==> config.mk <==
export PLATFORM = asap7
export DESIGN_NAME = fetch_stage
export DESIGN_NICKNAME = d
export VERILOG_FILES = /design/src/rtl/riscv_pkg.sv /design/src/rtl/if_id_reg.sv /design/src/rtl/fetch_stage.sv
export SDC_FILE = /design/constraint.sdc
export NUM_CORES = 1
export LEC_CHECK = 0
export BUFFER_PORTS_ARGS = -buffer_cell BUFx2_ASAP7_75t_R
export CELL_PAD_IN_SITES_DETAIL_PLACEMENT = 1
export CELL_PAD_IN_SITES_GLOBAL_PLACEMENT = 2
export CORE_MARGIN = 1
export CORE_UTILIZATION = 35
export CORNER = WC
export DETAILED_ROUTE_END_ITERATION = 10
export PLACE_DENSITY = 0.85
export SYNTH_ARGS = -nofsm -noshare
export SYNTH_HDL_FRONTEND = slang
export SYNTH_SLANG_ARGS = --single-unit
==> constraint.sdc <==
# times in ps, capacitances in fF
create_clock -name clk -period 500 [get_ports clk]
set_input_delay 25 -clock clk [delete_from_list [all_inputs] [get_ports clk]]
set_output_delay 25 -clock clk [all_outputs]
set_load 2 [all_outputs]
==> src/rtl/riscv_pkg.sv <==
// Shared definitions for the fetch front end: bubble encoding, default
// reset PC and the fetch FSM state encoding.
package riscv_pkg;

  localparam logic [31:0] NOP_INST         = 32'h0000_0013;
  localparam logic [31:0] RESET_PC_DEFAULT = 32'h0000_0000;

  typedef enum logic [1:0] {
    ST_EMPTY    = 2'd0,
    ST_PENDING  = 2'd1,
    ST_BUFFERED = 2'd2
  } fetch_state_t;

endpackage

==> src/rtl/if_id_reg.sv <==
// IF/ID pipeline register: load enable plus a synchronous bubble load that
// wins over a normal load. Reset leaves a bubble in the register.
module if_id_reg
  import riscv_pkg::*;
#(
  parameter int               WIDTH = 32,
  parameter logic [WIDTH-1:0] NOP   = WIDTH'(NOP_INST)
) (
  input  logic             clk,
  input  logic             rst,
  input  logic             load,
  input  logic             bubble,
  input  logic [WIDTH-1:0] inst_in,
  input  logic [WIDTH-1:0] pc_in,
  output logic [WIDTH-1:0] inst,
  output logic [WIDTH-1:0] pc,
  output logic [WIDTH-1:0] pc_plus4,
  output logic             valid
);

  localparam logic [WIDTH-1:0] FOUR = WIDTH'(4);

  // Capture a bubble or a real instruction; otherwise hold for stall.
  always_ff @(posedge clk or negedge rst) begin
    if (!rst) begin
      inst  <= NOP;
      pc    <= '0;
      valid <= 1'b0;
    end else if (bubble) begin
      inst  <= NOP;
      pc    <= '0;
      valid <= 1'b0;
    end else if (load) begin
      inst  <= inst_in;
      pc    <= pc_in;
      valid <= 1'b1;
    end
  end

  assign pc_plus4 = pc + FOUR;

endmodule

==> src/rtl/fetch_stage.sv <==
// Instruction fetch with a one-cycle-latency synchronous memory, a one-entry
// response buffer so a stall never drops the response already in flight,
// and flush-driven redirect that costs exactly one bubble.
module fetch_stage
  import riscv_pkg::*;
#(
  parameter int               WIDTH    = 32,
  parameter logic [WIDTH-1:0] RESET_PC = WIDTH'(RESET_PC_DEFAULT),
  parameter logic [WIDTH-1:0] NOP      = WIDTH'(NOP_INST)
) (
  input  logic             clk,
  input  logic             rst,
  input  logic             stall,
  input  logic             flush,
  input  logic [WIDTH-1:0] branch_target,
  output logic [WIDTH-1:0] imem_addr,
  output logic             imem_en,
  input  logic [WIDTH-1:0] imem_rdata,
  output logic [WIDTH-1:0] inst,
  output logic [WIDTH-1:0] pc_id,
  output logic [WIDTH-1:0] pc_plus4_id,
  output logic             valid_id
);

  localparam logic [WIDTH-1:0] FOUR = WIDTH'(4);

  fetch_state_t     state, state_nxt;
  logic [WIDTH-1:0] pc_f, rsp_pc, buf_inst, buf_pc;
  logic [WIDTH-1:0] target, ifid_inst_in, ifid_pc_in;
  logic             ifid_load, ifid_bubble, buf_load, issue;

  assign target    = {branch_target[WIDTH-1:2], 2'b00};
  assign imem_addr = flush ? target : pc_f;
  assign imem_en   = rst & (flush | !stall);

  // State register; reset returns to EMPTY so any in-flight response is ignored.
  always_ff @(posedge clk or negedge rst) begin
    if (!rst) state <= ST_EMPTY;
    else      state <= state_nxt;
  end

  // Next state and per-cycle control: flush beats stall beats advance.
  always_comb begin
    state_nxt    = state;
    ifid_load    = 1'b0;
    ifid_bubble  = 1'b0;
    buf_load     = 1'b0;
    issue        = 1'b0;
    ifid_inst_in = imem_rdata;
    ifid_pc_in   = rsp_pc;
    if (flush) begin
      ifid_bubble = 1'b1;
      issue       = 1'b1;
      state_nxt   = ST_PENDING;
    end else if (stall) begin
      if (state == ST_PENDING) begin
        buf_load  = 1'b1;
        state_nxt = ST_BUFFERED;
      end
    end else begin
      issue     = 1'b1;
      state_nxt = ST_PENDING;
      case (state)
        ST_BUFFERED: begin
          ifid_load    = 1'b1;
          ifid_inst_in = buf_inst;
          ifid_pc_in   = buf_pc;
        end
        ST_PENDING: ifid_load   = 1'b1;
        default:    ifid_bubble = 1'b1;
      endcase
    end
  end

  // Fetch PC and the PC tag of the response that will arrive next cycle.
  always_ff @(posedge clk or negedge rst) begin
    if (!rst) begin
      pc_f   <= RESET_PC;
      rsp_pc <= RESET_PC;
    end else if (issue) begin
      rsp_pc <= imem_addr;
      pc_f   <= imem_addr + FOUR;
    end
  end

  // Park the response that arrives while Decode is stalled.
  always_ff @(posedge clk or negedge rst) begin
    if (!rst) begin
      buf_inst <= NOP;
      buf_pc   <= '0;
    end else if (buf_load) begin
      buf_inst <= imem_rdata;
      buf_pc   <= rsp_pc;
    end
  end

  if_id_reg #(
    .WIDTH (WIDTH),
    .NOP   (NOP)
  ) u_if_id (
    .clk      (clk),
    .rst      (rst),
    .load     (ifid_load),
    .bubble   (ifid_bubble),
    .inst_in  (ifid_inst_in),
    .pc_in    (ifid_pc_in),
    .inst     (inst),
    .pc       (pc_id),
    .pc_plus4 (pc_plus4_id),
    .valid    (valid_id)
  );

endmodule

# Word level (Yosys, flattened, before mapping)
# Index checks and enable logic that the tools add are counted.
dict set report word_totals {
  regBits 195
  input_bits 68
  output_inout_bits 130
  wordCells 45
}
dict set report op_classes {
  add_sub_neg 2
  eq_ne 3
  n_mux 27
  bitwise 2
  reduce_logical 3
}
# operator n
set ops {}
lappend ops {{2-to-1 mux 32 bit} 11}
lappend ops {{adder 32 x 3 -> 32 bit, second input constant} 2}
lappend ops {{2-to-1 mux 1 bit} 13}
lappend ops {{2-to-1 mux 2 bit} 3}
lappend ops {{!= test 3 x 1 -> 1 bit, second input constant} 1}
lappend ops {{equality test 2 x 1 -> 1 bit, second input constant} 1}
lappend ops {{equality test 2 bit, second input constant} 1}
lappend ops {{nonzero test 2 bit} 1}
lappend ops {{OR reduction 2 bit} 1}
lappend ops {{bitwise AND 1 bit} 1}
lappend ops {{zero test 1 bit} 1}
lappend ops {{bitwise OR 1 bit} 1}

# Depth between registers and ports, before layout
# Gate-level depths: netlist (run 1).
dict set report depth {
  ltp_word 7
  depth_mapped 10
  ltp_nobuf 6
}

# Hierarchy
# From an unflattened synthesis (run 1), not the netlist that was laid out.
dict set report unflattened {
  hier_cells 1166
  hier_area_um2 162.888
}
# module n_inst cells_per_inst area_per_inst_um2 seq_area_each_um2
set by_module_without_submodules {}
lappend by_module_without_submodules {fetch_stage 1 738 107.090 48.522}
lappend by_module_without_submodules {if_id_reg 1 428 55.798 24.640}

# Least setup slack after synthesis (run 1)
# OpenSTA, ideal clock, no wires.
dict set report synth_path {
  path_kind {register to output}
  from {register u_if_id.pc[2]}
  to {output port pc_plus4_id[29]}
  t_arrival_ps 554.7
  t_required_ps 475.0
  slack_ps -79.7
  stages_incl_launch_ff 8
  path_buffers 1
  path_cell_list {DFFASRHQNx1 -> OR5x2 -> OR3x2 -> OR3x1 -> BUFx6f -> OR4x2 -> OR4x1 -> XNOR2x1}
}
dict set report synth_between {
  elab_chain_cells 1
}
# element line_no
set synth_rtl {}
lappend synth_rtl {{start: declaration} if_id_reg.sv:16} ;# output logic [WIDTH-1:0] pc,
lappend synth_rtl {{start signal: assignment} if_id_reg.sv:35} ;# pc <= pc_in;
lappend synth_rtl {{adder 32 x 3 -> 32 bit} if_id_reg.sv:40} ;# assign pc_plus4 = pc + FOUR;
lappend synth_rtl {{end: declaration} fetch_stage.sv:21} ;# output logic [WIDTH-1:0] pc_plus4_id,
# No other way between the ends.

# Worst setup path in the final report (run 1)
dict set report layout_path {
  from {register u_if_id.pc[6]}
  to {output port pc_plus4_id[29]}
}
# Same word-level chain as after synthesis.

==> qor.csv, run 1 <==
stage,metric,value,unit
setup_path,crit-path cells,OR5x2 -> OR3x2 -> OR3x1 -> OR4x2 -> OR4x1 -> XNOR2x1 -> BUFx3,
timing,setup TNS,-3175,ps
clocking,CTS Buffer Depth,2,
synth,yosys warns,1,
run_status,outcome,"finished, violations left",
global_routing,grt ovf,0,
place,DP Wirelength,2760,um
timing,Final setup viols,24,
global_routing,Overall Global Routing Usage,0.0912,
clocking,clock root cell,BUFx4,
clocking,Max H-tree Level,4,
detailed_routing,# DRC,0,
final_layout,Multi-input gate area,68.5,um2
setup_path,R2R cell count,7,
synth,Avg Inst Size Synth,0.141,um2
clocking,Clock Latency Late Sink,134,ps
detailed_routing,vias,11800,
final_layout,fraction of layout instances using a drive strength above 1,0.386,
detailed_routing,router iterations before antenna repair,4,
timing,Max Slew Vio Count,0,
floorplan,initial core utilization,0.352,
setup_path,kind of critical path,reg2out,
clocking,clock slew at reported path FFs,28,ps
setup_path,Worst Path Arrival,659,ps
final_layout,"most common cell after layout, fill and taps aside",BUFx2,
synth,sequential share of the synthesized area,0.467,
run_status,failing checks,negative setup slack,
timing,Tightest Pin Transition,230,ps
synth,top_reg_cell synth,DFFASRHQNx1,
setup_path,"Buf+Inv Stages, Crit Path",1,
setup_path,CP max stage delay,95,ps
setup_path,CP endpoint,pc_plus4_id[29],
detailed_routing,DR WL/cell,2.25,um
timing,Worst Skew,11.6,ps
final_layout,post-layout util,0.446,
setup_path,r2r setup slk,15,ps
detailed_routing,vias per cell,6.60,
timing,Rel. slew slack,0.280,
synth,dominant cells by area after synthesis,"DFFASRHQNx1 47%, BUFx2 6.9%, NAND2x1 6.6%",
place,placed cells,1574,
clocking,CTS tree,built,
final_layout,nets,1681,
power,Cell Pwr Density,4510,nW/um2
setup_path,"delay-heaviest family, CP",simple AND/OR/NAND/NOR gates,
detailed_routing,"antenna viol nets, final",0,
setup_path,Setup crit start kind,flop,
global_routing,vias in the first global route,11400,
final_layout,post-route cell area,198,um2
place,Buffers on Ports,195,
floorplan,# rows,78,
synth,Synth top area share,0.467,
setup_path,Critical-path top delay cell,DFFASRHQNx1,
floorplan,Die H,23.2,um
synth,post-synthesis cell area,157,um2
global_routing,global-route wire length before repair,6190,um
setup_path,Critical Path Stages,7,
place,placed cell area,180,um2
final_layout,"commonest non-fill, non-tap cells in the layout","410 x BUFx2, 193 x DFFASRHQNx1, 193 x TIEHIx1",
synth,ys async rst share,1.00,
timing,maximum operating frequency,1460,MHz
final_layout,diode count,0,
floorplan,Die Wd,23.2,um
power,"Power, Total",893,uW
setup_path,Reg-to-Reg End,pc_f[16]$_DFFE_PN0P_,
detailed_routing,iteration-0 DRC count of the detailed router,281,
floorplan,core area,445,um2
final_layout,P&R area growth vs syn,26.4,%
setup_path,worst setup path startpoint,u_if_id.pc[6]$_DFFE_PN0P_,
timing,RSZ-0062 raised after global routing,true,
floorplan,Boundary Pins,198,
floorplan,die area,536,um2
worst_hold_path,Worst Hold Class,in2async,
synth,largest area contributor in the netlist,DFFASRHQNx1,
final_layout,fillers,2905,
setup_path,CP Max Fanout,5,
place,GP Congestion,0.531,
power,LEAKAGE,2000,nW
final_layout,fin cells,1782,
detailed_routing,drt total wl,4000,um
timing,setup ws final,-184,ps
synth,Syn Inst Count,1111,
clocking,CTS Sinks,193,
setup_path,Worst EP required,475,ps
synth,distinct cell type count after synthesis,38,
setup_path,CP endpoint kind,output pin,
final_layout,Register Area,73.2,um2
timing,Fin. Hold Viols,0,
power,peak supply drop,0.00204,V
clocking,cts bufs inserted,17,
setup_path,R2R Path Start,pc_f[3]$_DFFE_PN0P_,
timing,Period minus WS final,684,ps
job,max-capacitance violation count,0,
synth,post-synthesis register bit count,193,
global_routing,largest net degree at the start of global routing,78,
timing,period utilization,1.37,
## kinds of logic after synthesis
kind of cell	share of synthesized area
AOI/OAI and AO/OA	0.190
xor gates and xnor gates	0.0329
buffers and inverters	0.0959
DFF	0.467
other	0.000279
and+or+nand+nor	0.214
## state kept, by name, indices dropped and copies added, names as in the netlist
name           cells
buf_pc            32
u_if_id.inst      32
pc_f              32
u_if_id.pc        32
u_if_id.valid      1
rsp_pc            30
buf_inst          32
state              2
## timing repair
| action | 4_1_cts | 5_1_grt |
|---|---|---|
| endpoints found under the hold margin | 171 | 7 |
| setup buffers | 1 | 2 |
| hold buffers | 167 | 6 |
| endpoints found under the setup margin | 24 | 28 |
| pin swaps | 8 | 8 |
## stage by stage
step	hold slack (ps)	setup WS, ps
global placement	55.6	-53.4
global route	0.824	-210
floorplan	-17.8	-79.6
finish	4.47	-184
CTS	0.292	-202
detailed placement	55.2	-56.9
## cell type report
type	instances	area share
flip-flops and latches	193	0.369
multi-input cells	679	0.346
repair buffers	445	0.174
tie cells	193	0.0426
well taps	156	0.0230
clock buffers	19	0.0189
inverters	84	0.0187
clock inverters	13	0.00839
## how the worst min path moves through the flow
stage                       from  cells past startpoint                           to
2_1_floorplan                rst                      0      buf_inst[0]$_DFFE_PN1P_
3_3_place_gp                 rst                      1      buf_inst[7]$_DFFE_PN0P_
3_5_place_dp                 rst                      1      buf_inst[7]$_DFFE_PN0P_
4_1_cts            imem_rdata[0]                      5      buf_inst[0]$_DFFE_PN1P_
5_1_grt        branch_target[15]                      5       rsp_pc[15]$_DFFE_PN0P_
6_report                     rst                      5  u_if_id.inst[7]$_DFFE_PN0P_
## Yosys cell counts, drive strengths merged, types with 2 or more instances
library cell and number:
OA33 3, NAND2 119, AO21 109, BUF 154, OAI22 2, AOI22 4, OA21 31, NOR2 108
XNOR2 24, NAND3 8, AOI211 2, OR2 12, XOR2 8, OR5 3, DFFASRHQN 193, AO32 63
AND4 10, OAI21 15, OR4 8, AOI221 3, AND5 2, AND3 14, AOI21 40, AO31 3
INV 84, OR3 23, AND2 62
## worst register-to-register path, stage by stage (launching register included)
cell         delay [ps]
DFFASRHQNx1          98
OR3x1                66
AOI22x1              52
AND3x1               97
BUFx2                54
AOI21x1              17
OR3x1                51
OAI21x1              14
## power breakdown
part	internal (mW)	leakage, nW	switching [mW]
logic	0.117	1460	0.116
registers	0.341	444	0.0422
clock network	0.134	97.6	0.141
## metal layers
| layer | vias to the layer above | wire length, um | GRT usage |
|---|---|---|---|
| M1 | 4445 | - | - |
| M3 | 581 | 2000 | 0.187 |
| M7 | - | 0 | 0 |
| M5 | 0 | 128 | 0.0217 |
| M6 | 0 | 0 | 0 |
| M4 | 142 | 303 | 0.0278 |
| M2 | 6600 | 1570 | 0.209 |
No activity file was read; power rests on OpenSTA's default activity.
==> run 2, diff against run 1 <==
CORE_UTILIZATION = 41   (was 35)
PLACE_DENSITY = 0.93   (was 0.85)
clock period = 791 ps   (was 500 ps; I/O delays follow)
==> run 2 against run 1 <==
The run now ends clean. Utilization increased by 5.1 points. Final cell count decreased by 6.7%. Critical path depth unchanged. Clock skew increased by 1.4 ps. Via count decreased by 2.3%. Sequential share of layout area increased by 2.0 points. Register-to-register slack improved by 250 ps. Global-route usage increased by 0.72 points. Sequential cell count unchanged. Worst setup slack improved by 210 ps. Critical endpoint unchanged.
==> qor.csv, run 2 (same netlist as run 1, synthesis figures left out) <==
stage,metric,value,unit,change
global_routing,largest net degree at the start of global routing,104,,+33%
detailed_routing,DR WL/cell,2.26,um,+0.47%
final_layout,nets,1573,,-6.4%
timing,Rel. slew slack,0.214,,-0.0666
floorplan,initial core utilization,0.413,,+0.0611
timing,Worst Skew,13.0,ps,+1.38 ps
timing,Fin. Hold Viols,0,,unchanged
detailed_routing,iteration-0 DRC count of the detailed router,239,,-15%
setup_path,Worst EP required,751,ps,+276 ps
final_layout,diode count,0,,unchanged
final_layout,fraction of layout instances using a drive strength above 1,0.342,,-0.0437
run_status,outcome,"finished, final reports clean",,
power,LEAKAGE,1810,nW,-9.7%
floorplan,Die Wd,21.5,um,-6.9%
clocking,CTS Buffer Depth,2,,unchanged
global_routing,grt ovf,0,,unchanged
timing,Final setup viols,0,,-100%
floorplan,die area,464,um2,-13%
global_routing,vias in the first global route,10900,,-4.7%
timing,Tightest Pin Transition,252,ps,+21.3 ps
detailed_routing,router iterations before antenna repair,4,,unchanged
clocking,Max H-tree Level,4,,unchanged
setup_path,CP Max Fanout,8,,+3
timing,Max Slew Vio Count,0,,unchanged
final_layout,"commonest non-fill, non-tap cells in the layout","326 x BUFx2, 193 x DFFASRHQNx1, 193 x TIEHIx1",,
detailed_routing,"antenna viol nets, final",0,,unchanged
worst_hold_path,Worst Hold Class,in2reg,,
timing,period utilization,0.966,,
global_routing,global-route wire length before repair,5810,um,-6.2%
setup_path,CP endpoint kind,output pin,,
timing,RSZ-0062 raised after global routing,false,,
place,Buffers on Ports,195,,unchanged
power,"Power, Total",550,uW,-38%
floorplan,# rows,72,,-7.7%
detailed_routing,vias per cell,6.92,,+4.7%
clocking,clock root cell,BUFx4,,
detailed_routing,vias,11500,,-2.3%
clocking,clock slew at reported path FFs,27,ps,about the same
floorplan,Boundary Pins,198,,unchanged
power,peak supply drop,0.00132,V,-35%
clocking,Clock Latency Late Sink,134,ps,about the same
floorplan,core area,379,um2,-15%
place,GP Congestion,0.544,,+2.6%
setup_path,Setup crit start kind,flop,,
timing,Period minus WS final,764,ps,
detailed_routing,drt total wl,3750,um,-6.3%
timing,maximum operating frequency,1310,MHz,
setup_path,Worst Path Arrival,724,ps,+66 ps
setup_path,kind of critical path,reg2out,,
final_layout,P&R area growth vs syn,20.1,%,
final_layout,"most common cell after layout, fill and taps aside",BUFx2,,
clocking,cts bufs inserted,17,,unchanged
detailed_routing,# DRC,0,,unchanged
clocking,CTS Sinks,193,,unchanged
floorplan,Die H,21.5,um,-6.9%
clocking,CTS tree,built,,
job,max-capacitance violation count,0,,unchanged
timing,setup TNS,0,ps,+3175 ps
global_routing,Overall Global Routing Usage,0.0984,,+0.00720
place,DP Wirelength,2500,um,-9.2%
power,Cell Pwr Density,2930,nW/um2,-35%
-- run 2: cell types whose count changed in the layout (fill, tap and decap cells not counted), sizes merged --
cell | before | now
INV | 95 | 94
BUF | 464 | 358
CKINVDC | 2 | 1
-- run 2: cell type report --
type	instances	area, um2
fill	2551	191
sequential	193	73.2
multi-input combinational	679	68.5
timing repair buffer	337	25.2
tie	193	8.44
tap	144	4.20
clock buffer	21	3.76
inverter	84	3.70
clock inverter	11	1.20
-- run 2: report_power, final --
group          internal [mW]  switching (mW)
combinational         0.0677          0.0698
sequential             0.215          0.0281
clock                 0.0819          0.0856
total                  0.365           0.183
-- run 2: path summary, 6_finish.rpt --
check | slack [ps] | end | start | depth (start not counted)
max | 27 | pc_plus4_id[29] | u_if_id.pc[3]$_DFFE_PN0P_ | 7
min | 8 | u_if_id.inst[1]$_DFFE_PN1P_ | imem_rdata[1] | 4
max reg2reg | 270 | u_if_id.pc[5]$_DFFE_PN0P_ | state[1]$_DFFE_PN0P_ | 5
min reg2reg | 83 | pc_f[9]$_DFFE_PN0P_ | pc_f[9]$_DFFE_PN0P_ | 1
max in group asynchronous | 598 | buf_inst[1]$_DFFE_PN1P_ | rst | 5
min in group asynchronous | 13 | buf_inst[7]$_DFFE_PN0P_ | rst | 5
-- run 2: repair_timing --
item | 4_1_cts | 5_1_grt
hold buffers | 123 | 2
endpoints found under the setup margin | 0 | 2
setup buffers | 0 | 3
endpoints found under the hold margin | 139 | 2
-- run 2: per-layer routing --
| layer | global-route usage | vias up | routed length (um) | part of all wire |
|---|---|---|---|---|
| M1 | - | 4227 | - | - |
| M7 | 0 | - | 0 | 0 |
| M6 | 0 | 0 | 0 | 0 |
| M5 | 0.0266 | 0 | 134 | 0.036 |
| M2 | 0.230 | 6457 | 1450 | 0.39 |
| M3 | 0.197 | 668 | 1840 | 0.49 |
| M4 | 0.0282 | 143 | 332 | 0.089 |
-- run 2: worst max-delay path, cell delays in order, from the launching register on --
cell and delay (ps):
DFFASRHQNx1 108, OR5x2 98, OR3x2 73, OR3x2 76, OR4x2 92, OR4x1 74, XNOR2x1 36, BUFx2 35
-- run 2: through the flow --
step            util  worst slack, ps  instances  area (um2)  hold slack [ps]
2_1_floorplan      -              197       1303         165            -3.29
3_3_place_gp   0.458              151       1502         174             57.1
3_5_place_dp   0.458              149       1502         174             57.3
4_1_cts        0.495             3.45       1657         188            0.883
5_1_grt        0.496            0.308       1662         188            0.616
6_report       0.496             27.0       1662         188             7.69
